<file path="config.mk">
export PLATFORM = ihp-sg13g2
export DESIGN_NAME = hnf_link_tx_crd_arb
export DESIGN_NICKNAME = d
export VERILOG_FILES = /design/src/rtl/hnf_link_tx_crd_arb_pkg.sv /design/src/rtl/hnf_link_tx_crd_arb_rr_arb.sv /design/src/rtl/hnf_link_tx_crd_arb.sv
export SDC_FILE = /design/constraint.sdc
export NUM_CORES = 1
export LEC_CHECK = 0
export BUFFER_PORTS_ARGS = -buffer_cell sg13g2_buf_2
export CAP_MARGIN = 20
export CORE_AREA = 20 20 263 205
export DETAILED_ROUTE_END_ITERATION = 7
export DIE_AREA = 0 0 283 225
export PLACE_DENSITY_LB_ADDON = 0.3
export SYNTH_ARGS = -nofsm -noshare
export SYNTH_HDL_FRONTEND = slang
export SYNTH_SLANG_ARGS = --single-unit
</file>
<file path="constraint.sdc">
create_clock -name clk -period 2.3 [get_ports clk]
set_input_delay 0.115 -clock clk [delete_from_list [all_inputs] [get_ports clk]]
set_output_delay 0.115 -clock clk [all_outputs]
set_load 0.1 [all_outputs]
</file>
<file path="src/rtl/hnf_link_tx_crd_arb_pkg.sv">
// Shared constants and FSM encoding for the HN-F link TX credit arbiter.
package hnf_link_tx_crd_arb_pkg;

  localparam int CHIE_REQ_FLIT_WIDTH = 151;
  localparam int HNF_MAX_CRD         = 15;
  localparam int HNF_CRD_CNT_WIDTH   = 4;

  typedef enum logic [1:0] {
    ST_RUN    = 2'd0,
    ST_RETURN = 2'd1,
    ST_STOP   = 2'd2
  } link_st_t;

  function automatic int ptr_width(input int n);
    return (n > 1) ? $clog2(n) : 1;
  endfunction

endpackage

</file>
<file path="src/rtl/hnf_link_tx_crd_arb_rr_arb.sv">
// Source arbiter: one-hot grant, round-robin or fixed priority, owns the rr pointer.
module hnf_link_tx_crd_arb_rr_arb
  import hnf_link_tx_crd_arb_pkg::*;
#(
  parameter int NUM_SRC    = 2,
  parameter int FIXED_PRIO = 0
) (
  input  logic               clk,
  input  logic               rst_n,
  input  logic [NUM_SRC-1:0] req,
  input  logic               en,
  output logic [NUM_SRC-1:0] gnt
);

  localparam int PTR_W = ptr_width(NUM_SRC);

  logic [PTR_W-1:0] ptr;
  logic [PTR_W-1:0] win;
  logic [PTR_W-1:0] cand;
  logic             found;
  int               idx;

  // Search starts at the pointer (or at 0 for fixed priority); first requester wins.
  always_comb begin
    gnt   = '0;
    found = 1'b0;
    win   = '0;
    cand  = '0;
    idx   = 0;
    for (int i = 0; i < NUM_SRC; i++) begin
      idx  = (FIXED_PRIO != 0) ? i : (int'(ptr) + i) % NUM_SRC;
      cand = PTR_W'(idx);
      if (en && !found && req[cand]) begin
        gnt[cand] = 1'b1;
        found     = 1'b1;
        win       = cand;
      end
    end
  end

  always_ff @(posedge clk or negedge rst_n) begin
    if (!rst_n) begin
      ptr <= '0;
    end else if (found) begin
      ptr <= (win == PTR_W'(NUM_SRC - 1)) ? '0 : win + PTR_W'(1);
    end
  end

endmodule

</file>
<file path="src/rtl/hnf_link_tx_crd_arb.sv">
// Link TX channel: arbitrates flit sources against L-credits and handles credit return on deactivation.
module hnf_link_tx_crd_arb
  import hnf_link_tx_crd_arb_pkg::*;
#(
  parameter int NUM_SRC       = 2,
  parameter int FLIT_WIDTH    = CHIE_REQ_FLIT_WIDTH,
  parameter int MAX_CRD       = HNF_MAX_CRD,
  parameter int CRD_CNT_WIDTH = HNF_CRD_CNT_WIDTH,
  parameter int FIXED_PRIO    = 0
) (
  input  logic                          clk,
  input  logic                          rst_n,
  input  logic [NUM_SRC-1:0]            src_valid,
  input  logic [NUM_SRC*FLIT_WIDTH-1:0] src_flit,
  output logic [NUM_SRC-1:0]            src_won,
  input  logic                          lcrdv,
  input  logic [FLIT_WIDTH-1:0]         lcrd_return_flit,
  input  logic                          deact_req,
  output logic                          deact_done,
  output logic                          txflitv,
  output logic [FLIT_WIDTH-1:0]         txflit,
  output logic                          txflitpend,
  output logic [CRD_CNT_WIDTH-1:0]      crd_cnt,
  output logic                          crd_ovf_err
);

  link_st_t                state, state_nxt;
  logic                    crd_av;
  logic                    arb_en;
  logic                    grant_any;
  logic                    ret_send;
  logic                    send;
  logic [FLIT_WIDTH-1:0]   sel_flit;

  // A credit arriving this cycle can be spent this cycle.
  assign crd_av    = lcrdv || (crd_cnt != '0);
  assign arb_en    = (state == ST_RUN) && !deact_req && crd_av;
  assign grant_any = |src_won;
  assign ret_send  = (state == ST_RETURN) && crd_av;
  assign send      = grant_any || ret_send;

  hnf_link_tx_crd_arb_rr_arb #(
    .NUM_SRC   (NUM_SRC),
    .FIXED_PRIO(FIXED_PRIO)
  ) u_arb (
    .clk  (clk),
    .rst_n(rst_n),
    .req  (src_valid),
    .en   (arb_en),
    .gnt  (src_won)
  );

  always_comb begin
    sel_flit = '0;
    for (int i = 0; i < NUM_SRC; i++) begin
      if (src_won[i]) sel_flit = src_flit[i*FLIT_WIDTH +: FLIT_WIDTH];
    end
  end

  always_ff @(posedge clk or negedge rst_n) begin
    if (!rst_n) begin
      txflitv <= 1'b0;
      txflit  <= '0;
    end else begin
      txflitv <= send;
      if (send) txflit <= grant_any ? sel_flit : lcrd_return_flit;
    end
  end

  // Simultaneous credit arrival and send cancel out; overflow saturates and latches an error.
  always_ff @(posedge clk or negedge rst_n) begin
    if (!rst_n) begin
      crd_cnt     <= '0;
      crd_ovf_err <= 1'b0;
    end else if (lcrdv && !send) begin
      if (crd_cnt == CRD_CNT_WIDTH'(MAX_CRD)) crd_ovf_err <= 1'b1;
      else                                    crd_cnt     <= crd_cnt + CRD_CNT_WIDTH'(1);
    end else if (send && !lcrdv) begin
      crd_cnt <= crd_cnt - CRD_CNT_WIDTH'(1);
    end
  end

  always_ff @(posedge clk or negedge rst_n) begin
    if (!rst_n) state <= ST_RUN;
    else        state <= state_nxt;
  end

  // STOP is reached only once the last return flit has left the register.
  always_comb begin
    state_nxt = state;
    case (state)
      ST_RUN:    if (deact_req) state_nxt = ST_RETURN;
      ST_RETURN: begin
        if (!deact_req)                                  state_nxt = ST_RUN;
        else if ((crd_cnt == '0) && !lcrdv && !txflitv) state_nxt = ST_STOP;
      end
      ST_STOP:   if (!deact_req) state_nxt = ST_RUN;
      default:   state_nxt = ST_RUN;
    endcase
  end

  assign deact_done = (state == ST_STOP) && deact_req;
  assign txflitpend = (state != ST_STOP);

endmodule

</file>
==> run_results.csv, run 1 <==
group,metric,value,unit
die,coreArea,43980,um^2
detailed_routing,wl_per_cell,32.92,um
worst_setup_path,r2r_start,"crd_cnt[0]",
hold_path,worstHoldEndpoint,"txflit[72]",
worst_setup_path,critPathMaxFanout,8,
worst_setup_path,cp_data_required_time,2.53,ns
clock_tree,cts_tree,"done",
power_and_ir_drop,pwr-share-seq,33.4,%
yosys,ys_ff_latch,160,
finish,nets,2489,
grt,grtUsageTotal,13.09,%
detailed_routing,num_vias,12190,
timing,max_freq,547.3,MHz
power_and_ir_drop,power_density,702.2,nW/um^2
timing,tns,0,ns
clock_tree,clkLatencyLatePin,0.37,ns
grt,antenna_found_initial,0,
outcome,outcome,"finished, violations left",
detailed_routing,finalWirelength,66760,um
clock_tree,cts-root-buf,"buf_8",
timing,hold_viol,0,
timing,min_period_over_period,79.44,%
outcome,failed_checks,"fanout limit",
finish,fill_cells,2413,
yosys,synth_seq_area_share,43.87,%
timing,slew_headroom,80.71,%
die,n_tap_cell,0,
finish,fin_cells,2028,
power_and_ir_drop,p_int,9.679,mW
finish,area_growth,43.67,%
power_and_ir_drop,pwr-share-clk,16.6,%
detailed_routing,drc_errors,0,
timing,drv_fanout,1,
clock_tree,cts.sinks,160,
hold_path,hold_path.class,"input port to register",
yosys,yosysWarnings,1,
grt,overflow,0,
timing,setup_viol,0,
clock_tree,clkTransAtPathRegs,0.03,ns
die,die_height,225,um
power_and_ir_drop,combPwrFrac,50.1,%
detailed_routing,drtAntennaViolNets,0,
placed_design,gp_congestion,0.6510,
die,die_area,63680,um^2
timing,finalCriticalPeriod,1.827,ns
yosys,syn_inst,1259,
yosys,synth_cell_types,26,
placed_design,portBuffers,619,
die,start_util,40.65,%
placed_design,hpwl,56360,um
worst_setup_path,arrival,2.06,ns
detailed_routing,detail_route.iter0.violations,718,
die,io_pins,620,
finish,final_util,58.40,%
worst_setup_path,worstSetupPathType,"register to register",
detailed_routing,via_per_inst,6.011,
die,core.rowCount,48,
hold_path,min_path_cells,4,
grt,grt_max_degree,17,
power_and_ir_drop,irDropWorstVdd,0.02360,V
placed_design,dp_cells,1960,
worst_setup_path,r2r_end,"txflit[130]",
clock_tree,postCtsSetupBuffers,0,
clock_tree,clock_path_buffers,3,
clock_tree,numCtsBuffers,49,
hold_path,min-delay-start,"src_flit[72]",
finish,diodes,0,
grt,grt_pass1_wl,94530,um
finish,drive_gt1_share,33.88,%
worst_setup_path,critPathLaunchType,"register",
timing,finalMaxSlewViolations,0,
yosys,synth_nets,1718,
grt,grt_pass1_vias,12410,
worst_setup_path,r2r_cells,8,
yosys,syn_area,17880,um^2
clock_tree,htreeDepth,5,
worst_setup_path,r2r_setup_slack,0.47,ns
yosys,avgSynthCellArea,14.20,um^2
timing,finClkSkew,0.01271,ns
worst_setup_path,crit_start,"crd_cnt[0]",
power_and_ir_drop,switching_share,46.33,%
worst_setup_path,critPathCaptureType,"register",
power_and_ir_drop,p_leak,1333,nW
job,drv_cap,0,
clock_tree,cts_resized,0,
power_and_ir_drop,p_sw,8.356,mW
die,dieWidth,283,um
timing,tightest_slew,0.4837,ns
detailed_routing,dr.pass1.iters,5,
timing,grt_setup_unrepaired,"false",
-- worst max path at each step --
| stage | slack [ns] | depth (start not counted) | to |
|---|---|---|---|
| 6_report | 0.47 | 8 | txflit[130] |
| 2_1_floorplan | 0.53 | 4 | deact_done |
| 5_1_grt | 0.30 | 8 | txflit[105] |
| 4_1_cts | 0.50 | 8 | txflit[130] |
| 3_5_place_dp | 0.51 | 8 | txflit[130] |
| 3_3_place_gp | 0.59 | 8 | txflit[111] |
-- power groups by stage --
| stage | Combinational, mW | Clock, mW | Sequential, mW |
|---|---|---|---|
| after floorplan | 2.38 | 0 | 10.4 |
| after global placement | 8.90 | 0 | 6.00 |
| after detailed placement | 8.98 | 0 | 6.03 |
| after CTS | 9.00 | 3.00 | 6.02 |
| after global routing | 9.45 | 3.12 | 6.12 |
| final | 9.03 | 2.99 | 6.02 |
-- cell families (layout without fill, tap and decap cells) --
group | Yosys count | in the layout | synth area share, %
compound gates | 467 | 467 | 26.80
flops | 160 | 160 | 43.87
mux | 1 | 1 | 0.1016
simple gates | 347 | 347 | 17.61
buf+inv | 284 | 1053 | 11.62
-- what timing repair did --
item | in CTS | in global routing
endpoints found under the setup margin | 0 | 0
hold endpoints to repair | 14 | 6
hold buffers | 13 | 6
-- layer usage --
| layer | vias to the layer above | global-route usage [%] | wire length, um |
|---|---|---|---|
| Metal3 | 348 | 22.19 | 31570 |
| Metal2 | 5819 | 30.59 | 32550 |
| Metal1 | 6023 | - | - |
| Metal5 | - | 0 | 0 |
| Metal4 | 0 | 0.4735 | 2645 |
-- sequential cells by signal (all words and copies together) (netlist names) --
name / flops
txflitv: 1
crd_cnt: 4
u_arb.ptr: 1
txflit: 151
state: 2
crd_ovf_err: 1
-- cell usage after synthesis --
master | n | area [um^2]
a22oi_1 | 304 | 3298
nand2b_1 | 303 | 2749
dfrbpq_1 | 160 | 7838
inv_1 | 157 | 854.6
a21oi_1 | 156 | 1415
buf_1 | 89 | 645.9
buf_2 | 15 | 136.1
buf_4 | 12 | 174.2
buf_8 | 9 | 212.3
nand2_1 | 9 | 65.32
and2_1 | 8 | 72.58
nor2_1 | 7 | 50.80
o21ai_1 | 5 | 45.36
nor3_1 | 4 | 36.29
or2_1 | 4 | 36.29
nand3_1 | 3 | 27.22
nor4_1 | 3 | 32.66
a221oi_1 | 2 | 29.03
and4_1 | 2 | 29.03
buf_16 | 1 | 45.36
inv_2 | 1 | 7.258
mux2_1 | 1 | 18.14
nand4_1 | 1 | 10.89
nor2b_1 | 1 | 9.072
or3_1 | 1 | 12.70
or4_1 | 1 | 14.52
-- per-stage QoR --
step	total power [mW]	hold WS [ns]	setup slack, ns	cell area [um^2]
floorplan	12.80	0.2015	0.5325	17880
global placement	14.89	0.2805	0.5894	23870
detailed placement	15.00	0.2860	0.5071	23870
CTS	18.03	0.00004713	0.4951	25590
global route	18.70	0.0007394	0.3033	25680
finish	18.04	0.02386	0.4728	25680
-- cell type report --
class,instances,area [um^2],area share [%]
timing repair buffer,846,7517,29.27
multi-input combinational,815,7963,31.00
clock buffer,49,1504,5.856
inverter,158,861.8,3.355
sequential,160,7838,30.52
-- worst max-delay path, cell delays in order, from the launching register on --
cell and delay (ns):
dfrbpq_1 0.20, or4_1 0.25, o21ai_1 0.21, buf_1 0.24, buf_1 0.22, buf_1 0.19
buf_1 0.19, a21oi_1 0.07, a22oi_1 0.10
-- layout by cell type, fill, tap and decap left out, drive strengths merged --
cell         instances
a221oi               2
nor4                 3
nor3                 4
nand2b             303
and4                 2
mux2                 1
o21ai                5
dfrbpq             160
a22oi              304
and2                 8
or4                  1
or2                  4
nand2                9
a21oi              156
or3                  1
dlygate4sd3         19
nand4                1
inv                158
nor2                 7
buf                876
nor2b                1
nand3                3
Power figures use the tool's default switching activity.
==> inputs of run 2 (changes only) <==
==> constraint.sdc (replaced) <==
create_clock -name clk -period 1.6 [get_ports clk]
set_input_delay 0.08 -clock clk [delete_from_list [all_inputs] [get_ports clk]]
set_output_delay 0.08 -clock clk [all_outputs]
set_load 0.1 [all_outputs]
==> run_results.csv, run 2 (synthesis gave the netlist of run 1 again) <==
group,metric,value,unit
timing,hold_ws,0.02096,ns
placed_design,place_area,24340,um^2
timing,hold_viol,0,
finish,largest-register,"txflit",
timing,setup_ws,0.03043,ns
worst_setup_path,critPathLaunchType,"input port",
clock_tree,numCtsBuffers,49,
worst_setup_path,critPathMaxFanout,8,
timing,max_freq,637.1,MHz
placed_design,hpwl,56190,um
clock_tree,clkTransAtPathRegs,0.03,ns
hold_path,hold_path.class,"input port to register",
power_and_ir_drop,power_density,892.8,nW/um^2
finish,largest_reg_flops,151,
detailed_routing,drtAntennaViolNets,0,
worst_setup_path,arrival,1.79,ns
die,coreArea,43980,um^2
timing,tns,0,ns
clock_tree,clock_path_buffers,3,
timing,drv_fanout,1,
timing,grt_setup_unrepaired,"true",
detailed_routing,wl_per_cell,33.42,um
worst_setup_path,r2r_setup_slack,0.04,ns
grt,grtUsageTotal,14.97,%
finish,top_regs,"txflit (151), crd_cnt (4), state (2)",
die,core.rowCount,48,
finish,area_growth,69.63,%
outcome,failed_checks,"fanout limit",
placed_design,dp_cells,1980,
job,drv_cap,0,
detailed_routing,via_per_inst,6.206,
timing,finalCriticalPeriod,1.570,ns
detailed_routing,detail_route.iter0.violations,1233,
detailed_routing,dr.pass1.iters,4,
grt,grt_max_degree,17,
clock_tree,htreeDepth,5,
grt,overflow,0,
die,io_pins,620,
die,die_area,63680,um^2
die,n_tap_cell,0,
finish,final_common_cell,"buf_2",
power_and_ir_drop,irDropWorstVdd,0.02024,V
timing,min_period_over_period,98.10,%
clock_tree,cts-root-buf,"buf_8",
die,start_util,40.65,%
timing,finClkSkew,0.004979,ns
clock_tree,clkLatencyLatePin,0.37,ns
detailed_routing,num_vias,14270,
power_and_ir_drop,p_leak,1174,nW
finish,drive_gt1_share,32.14,%
detailed_routing,finalWirelength,76840,um
outcome,outcome,"finished, violations left",
die,dieWidth,283,um
timing,tightest_slew,0.3076,ns
worst_setup_path,cp_data_required_time,1.82,ns
placed_design,portBuffers,619,
placed_design,gp_congestion,0.6456,
grt,grt_pass1_wl,108800,um
clock_tree,cts.sinks,160,
detailed_routing,drc_errors,0,
finish,fin_area,30330,um^2
grt,antenna_found_initial,0,
clock_tree,cts_tree,"done",
worst_setup_path,critPathCaptureType,"register",
finish,fin_cells,2299,
finish,fill_cells,1977,
die,die_height,225,um
finish,final_cell_mix,"buf_2, a22oi_1, nand2b_1",
timing,finalMaxSlewViolations,0,
grt,grt_pass1_vias,13990,
timing,slew_headroom,87.73,%
finish,diodes,0,
worst_setup_path,worstSetupPathType,"input port to register",
placed_design,post-place-ws,0.2137,ns
timing,setup_viol,0,
finish,nets,2760,
[run 2: changes by cell type in the layout (fill, tap and decap cells not counted), sizes merged]
cell | before | now
buf | 876 | 902
dlygate4sd3 | 19 | 264
[run 2: repair_timing]
| item | CTS | global route |
|---|---|---|
| gates resized for setup | 0 | 38 |
| endpoints found under the setup margin | 0 | 30 |
| setup buffers | 0 | 6 |
| hold endpoints to repair | 131 | 1 |
| hold buffers | 264 | 1 |
[run 2: path summary, 6_finish.rpt]
| check | start | end | depth (start not counted) |
|---|---|---|---|
| max | lcrdv | txflit[10] | 10 |
| min | lcrd_return_flit[17] | txflit[17] | 4 |
| max reg2reg | u_arb.ptr | txflit[10] | 9 |
| min reg2reg | crd_ovf_err | crd_ovf_err | 2 |
| max in group asynchronous | rst_n | txflit[14] | 4 |
| min in group asynchronous | rst_n | txflit[32] | 2 |
[run 2: where the power goes]
group / switching, mW / internal (mW)
Combinational: 10.3 / 3.75
Clock: 1.35 / 2.96
Sequential: 0.691 / 7.99
Total: 12.4 / 14.7
[run 2: critical path, cell delays in order]
cell and delay (ns):
dlygate4sd3_1 0.37, buf_2 0.12, or4_1 0.25, o21ai_1 0.14, buf_4 0.15, buf_1 0.12, buf_2 0.17, buf_1 0.18
a21oi_1 0.08, a22oi_1 0.12
[run 2: through the flow]
stage / power (mW) / util (%)
finish: 27.08 / 68.95
global route: 27.99 / 68.95
CTS: 26.74 / 68.56
detailed placement: 21.83 / 55.33
global placement: 21.65 / 55.33
floorplan: 18.40 / -
[run 2: layout make-up]
| type | instances | area (um^2) | area share (%) |
|---|---|---|---|
| inverter | 158 | 861.8 | 2.842 |
| multi-input combinational | 815 | 7972 | 26.29 |
| timing repair buffer | 1117 | 12150 | 40.06 |
| clock buffer | 49 | 1504 | 4.960 |
| sequential | 160 | 7838 | 25.85 |
[run 2: metal layers]
layer,vias up,track usage (%),wire length [um]
Metal3,882,23.22,33330
Metal4,11,1.705,6773
Metal2,6799,36.59,36700
Metal1,6576,-,-
Metal5,-,0,31
==> inputs of run 3 (changes only) <==
==> constraint.sdc (replaced) <==
create_clock -name clk -period 1.5 [get_ports clk]
set_input_delay 0.075 -clock clk [delete_from_list [all_inputs] [get_ports clk]]
set_output_delay 0.075 -clock clk [all_outputs]
set_load 0.1 [all_outputs]
==> run_results.csv, run 3 (synthesis gave the netlist of run 1 again) <==
group,metric,value,unit
hold_path,hold_path.class,"input port to register",
grt,grtUsageTotal,15.78,%
die,start_util,40.65,%
clock_tree,clock_path_buffers,3,
detailed_routing,via_per_inst,6.343,
timing,setup_viol,0,
finish,largest_reg_flops,151,
timing,hold_viol,0,
outcome,outcome,"finished, violations left",
timing,tightest_slew,0.2695,ns
detailed_routing,num_vias,14910,
finish,final_cell_mix,"buf_2, dlygate4sd3_1, a22oi_1",
finish,fill_cells,1861,
placed_design,hpwl,56600,um
clock_tree,htreeDepth,5,
detailed_routing,detail_route.iter0.violations,1216,
finish,area_growth,74.52,%
detailed_routing,finalWirelength,81560,um
die,die_area,63680,um^2
hold_path,min_path_cells,4,
worst_setup_path,critPathMaxFanout,8,
worst_setup_path,r2r_setup_slack,0.05,ns
die,io_pins,620,
power_and_ir_drop,p_leak,1146,nW
hold_path,min-delay-start,"lcrd_return_flit[103]",
clock_tree,clkTransAtPathRegs,0.03,ns
worst_setup_path,worstSetupPathType,"register to primary output",
detailed_routing,drc_errors,0,
die,core.rowCount,48,
die,n_tap_cell,0,
placed_design,portBuffers,619,
worst_setup_path,r2r_start,"u_arb.ptr",
timing,slew_headroom,89.25,%
grt,overflow,0,
detailed_routing,dr.pass1.iters,5,
hold_path,worstHoldEndpoint,"txflit[103]",
worst_setup_path,arrival,1.40,ns
timing,finClkSkew,0.009497,ns
die,dieWidth,283,um
finish,drive_gt1_share,32.04,%
timing,max_freq,676.9,MHz
job,drv_cap,0,
grt,grt_pass1_vias,14460,
finish,largest-register,"txflit",
timing,tns,0,ns
detailed_routing,drtAntennaViolNets,0,
power_and_ir_drop,power_density,934.7,nW/um^2
clock_tree,numCtsBuffers,49,
worst_setup_path,critPathLaunchType,"register",
clock_tree,cts-root-buf,"buf_8",
finish,diodes,0,
die,die_height,225,um
clock_tree,cts_tree,"done",
timing,finalMaxSlewViolations,0,
finish,fin_cells,2350,
outcome,failed_checks,"fanout limit",
timing,grt_setup_unrepaired,"true",
worst_setup_path,r2r_end,"txflit[47]",
grt,antenna_found_initial,0,
clock_tree,clkLatencyLatePin,0.37,ns
worst_setup_path,cp_data_required_time,1.42,ns
detailed_routing,wl_per_cell,34.70,um
finish,multi_input_area,7978,um^2
timing,drv_fanout,1,
grt,grt_pass1_wl,114300,um
finish,seqCellArea,7844,um^2
power_and_ir_drop,irDropWorstVdd,0.01340,V
placed_design,gp_congestion,0.6569,
finish,final_common_cell,"buf_2",
finish,nets,2810,
clock_tree,cts.sinks,160,
worst_setup_path,critPathCaptureType,"primary output",
timing,min_period_over_period,98.49,%
finish,top_regs,"txflit (151), crd_cnt (4), state (2)",
die,coreArea,43980,um^2
worst_setup_path,r2r_cells,9,
timing,finalCriticalPeriod,1.477,ns
placed_design,dp_cells,1983,
grt,grt_max_degree,17,
[run 3: cell count changes in the layout (fill, tap and decap cells not counted), sizes merged]
cell,before,now
dlygate4sd2,0,1
dlygate4sd3,264,305
buf,902,911
[run 3: routing by layer]
layer | up-vias | wire length [um] | GRT usage, %
Metal3 | 1140 | 34510 | 24.24
Metal5 | - | 372 | 0.1343
Metal2 | 7043 | 37450 | 37.93
Metal4 | 37 | 9226 | 2.550
Metal1 | 6686 | - | -
[run 3: worst max path at each step]
| stage | cells after the start | to | from | slack [ns] |
|---|---|---|---|---|
| after floorplan | 9 | txflit[0] | crd_cnt[3] | 0.004 |
| after global placement | 8 | txflit[18] | crd_cnt[2] | 0.15 |
| after detailed placement | 10 | txflit[130] | crd_cnt[2] | -0.18 |
| after CTS | 7 | src_won[1] | crd_cnt[3] | 0.003 |
| after global routing | 7 | src_won[0] | crd_cnt[3] | -0.07 |
| final | 7 | src_won[0] | crd_cnt[3] | 0.02 |
[run 3: where the power goes]
part | total (mW) | switching, mW | internal, mW
clock | 4.63 | 1.47 | 3.17
combinational | 15.2 | 11.1 | 4.09
sequential | 9.29 | 0.762 | 8.52
[run 3: worst max-delay path, stage by stage (launching register included)]
cell and delay (ns):
dfrbpq_2 0.19, or4_1 0.23, o21ai_1 0.12, buf_2 0.12
buf_8 0.08, nor2_2 0.06, and2_2 0.12, buf_16 0.10
[run 3: repair_timing]
item | in CTS | in global routing
setup endpoints to repair | 10 | 47
endpoints found under the hold margin | 141 | 8
pin swaps | 3 | 12
hold buffers | 303 | 9
resized for setup | 7 | 39
setup buffers | 4 | 7
[run 3: cell type report]
type / count / share of cell area, %
clock buffers: 50 / 4.844
inverters: 158 / 2.762
multi-input cells: 815 / 25.57
flip-flops and latches: 160 / 25.14
repair buffers: 1167 / 41.68
[run 3: per-stage QoR]
stage / power, mW / utilization [%] / instance area, um^2 / setup slack, ns / hold WS, ns
after floorplan: 19.63 / - / 17880 / 0.003601 / 0.1615
after global placement: 23.17 / 55.43 / 24380 / 0.1462 / 0.2556
after detailed placement: 23.36 / 55.46 / 24390 / -0.1821 / 0.2575
after CTS: 28.67 / 70.26 / 30900 / 0.003032 / 0.0006174
after global routing: 30.13 / 70.94 / 31200 / -0.07059 / -0.003545
final: 29.16 / 70.94 / 31200 / 0.02262 / 0.01560
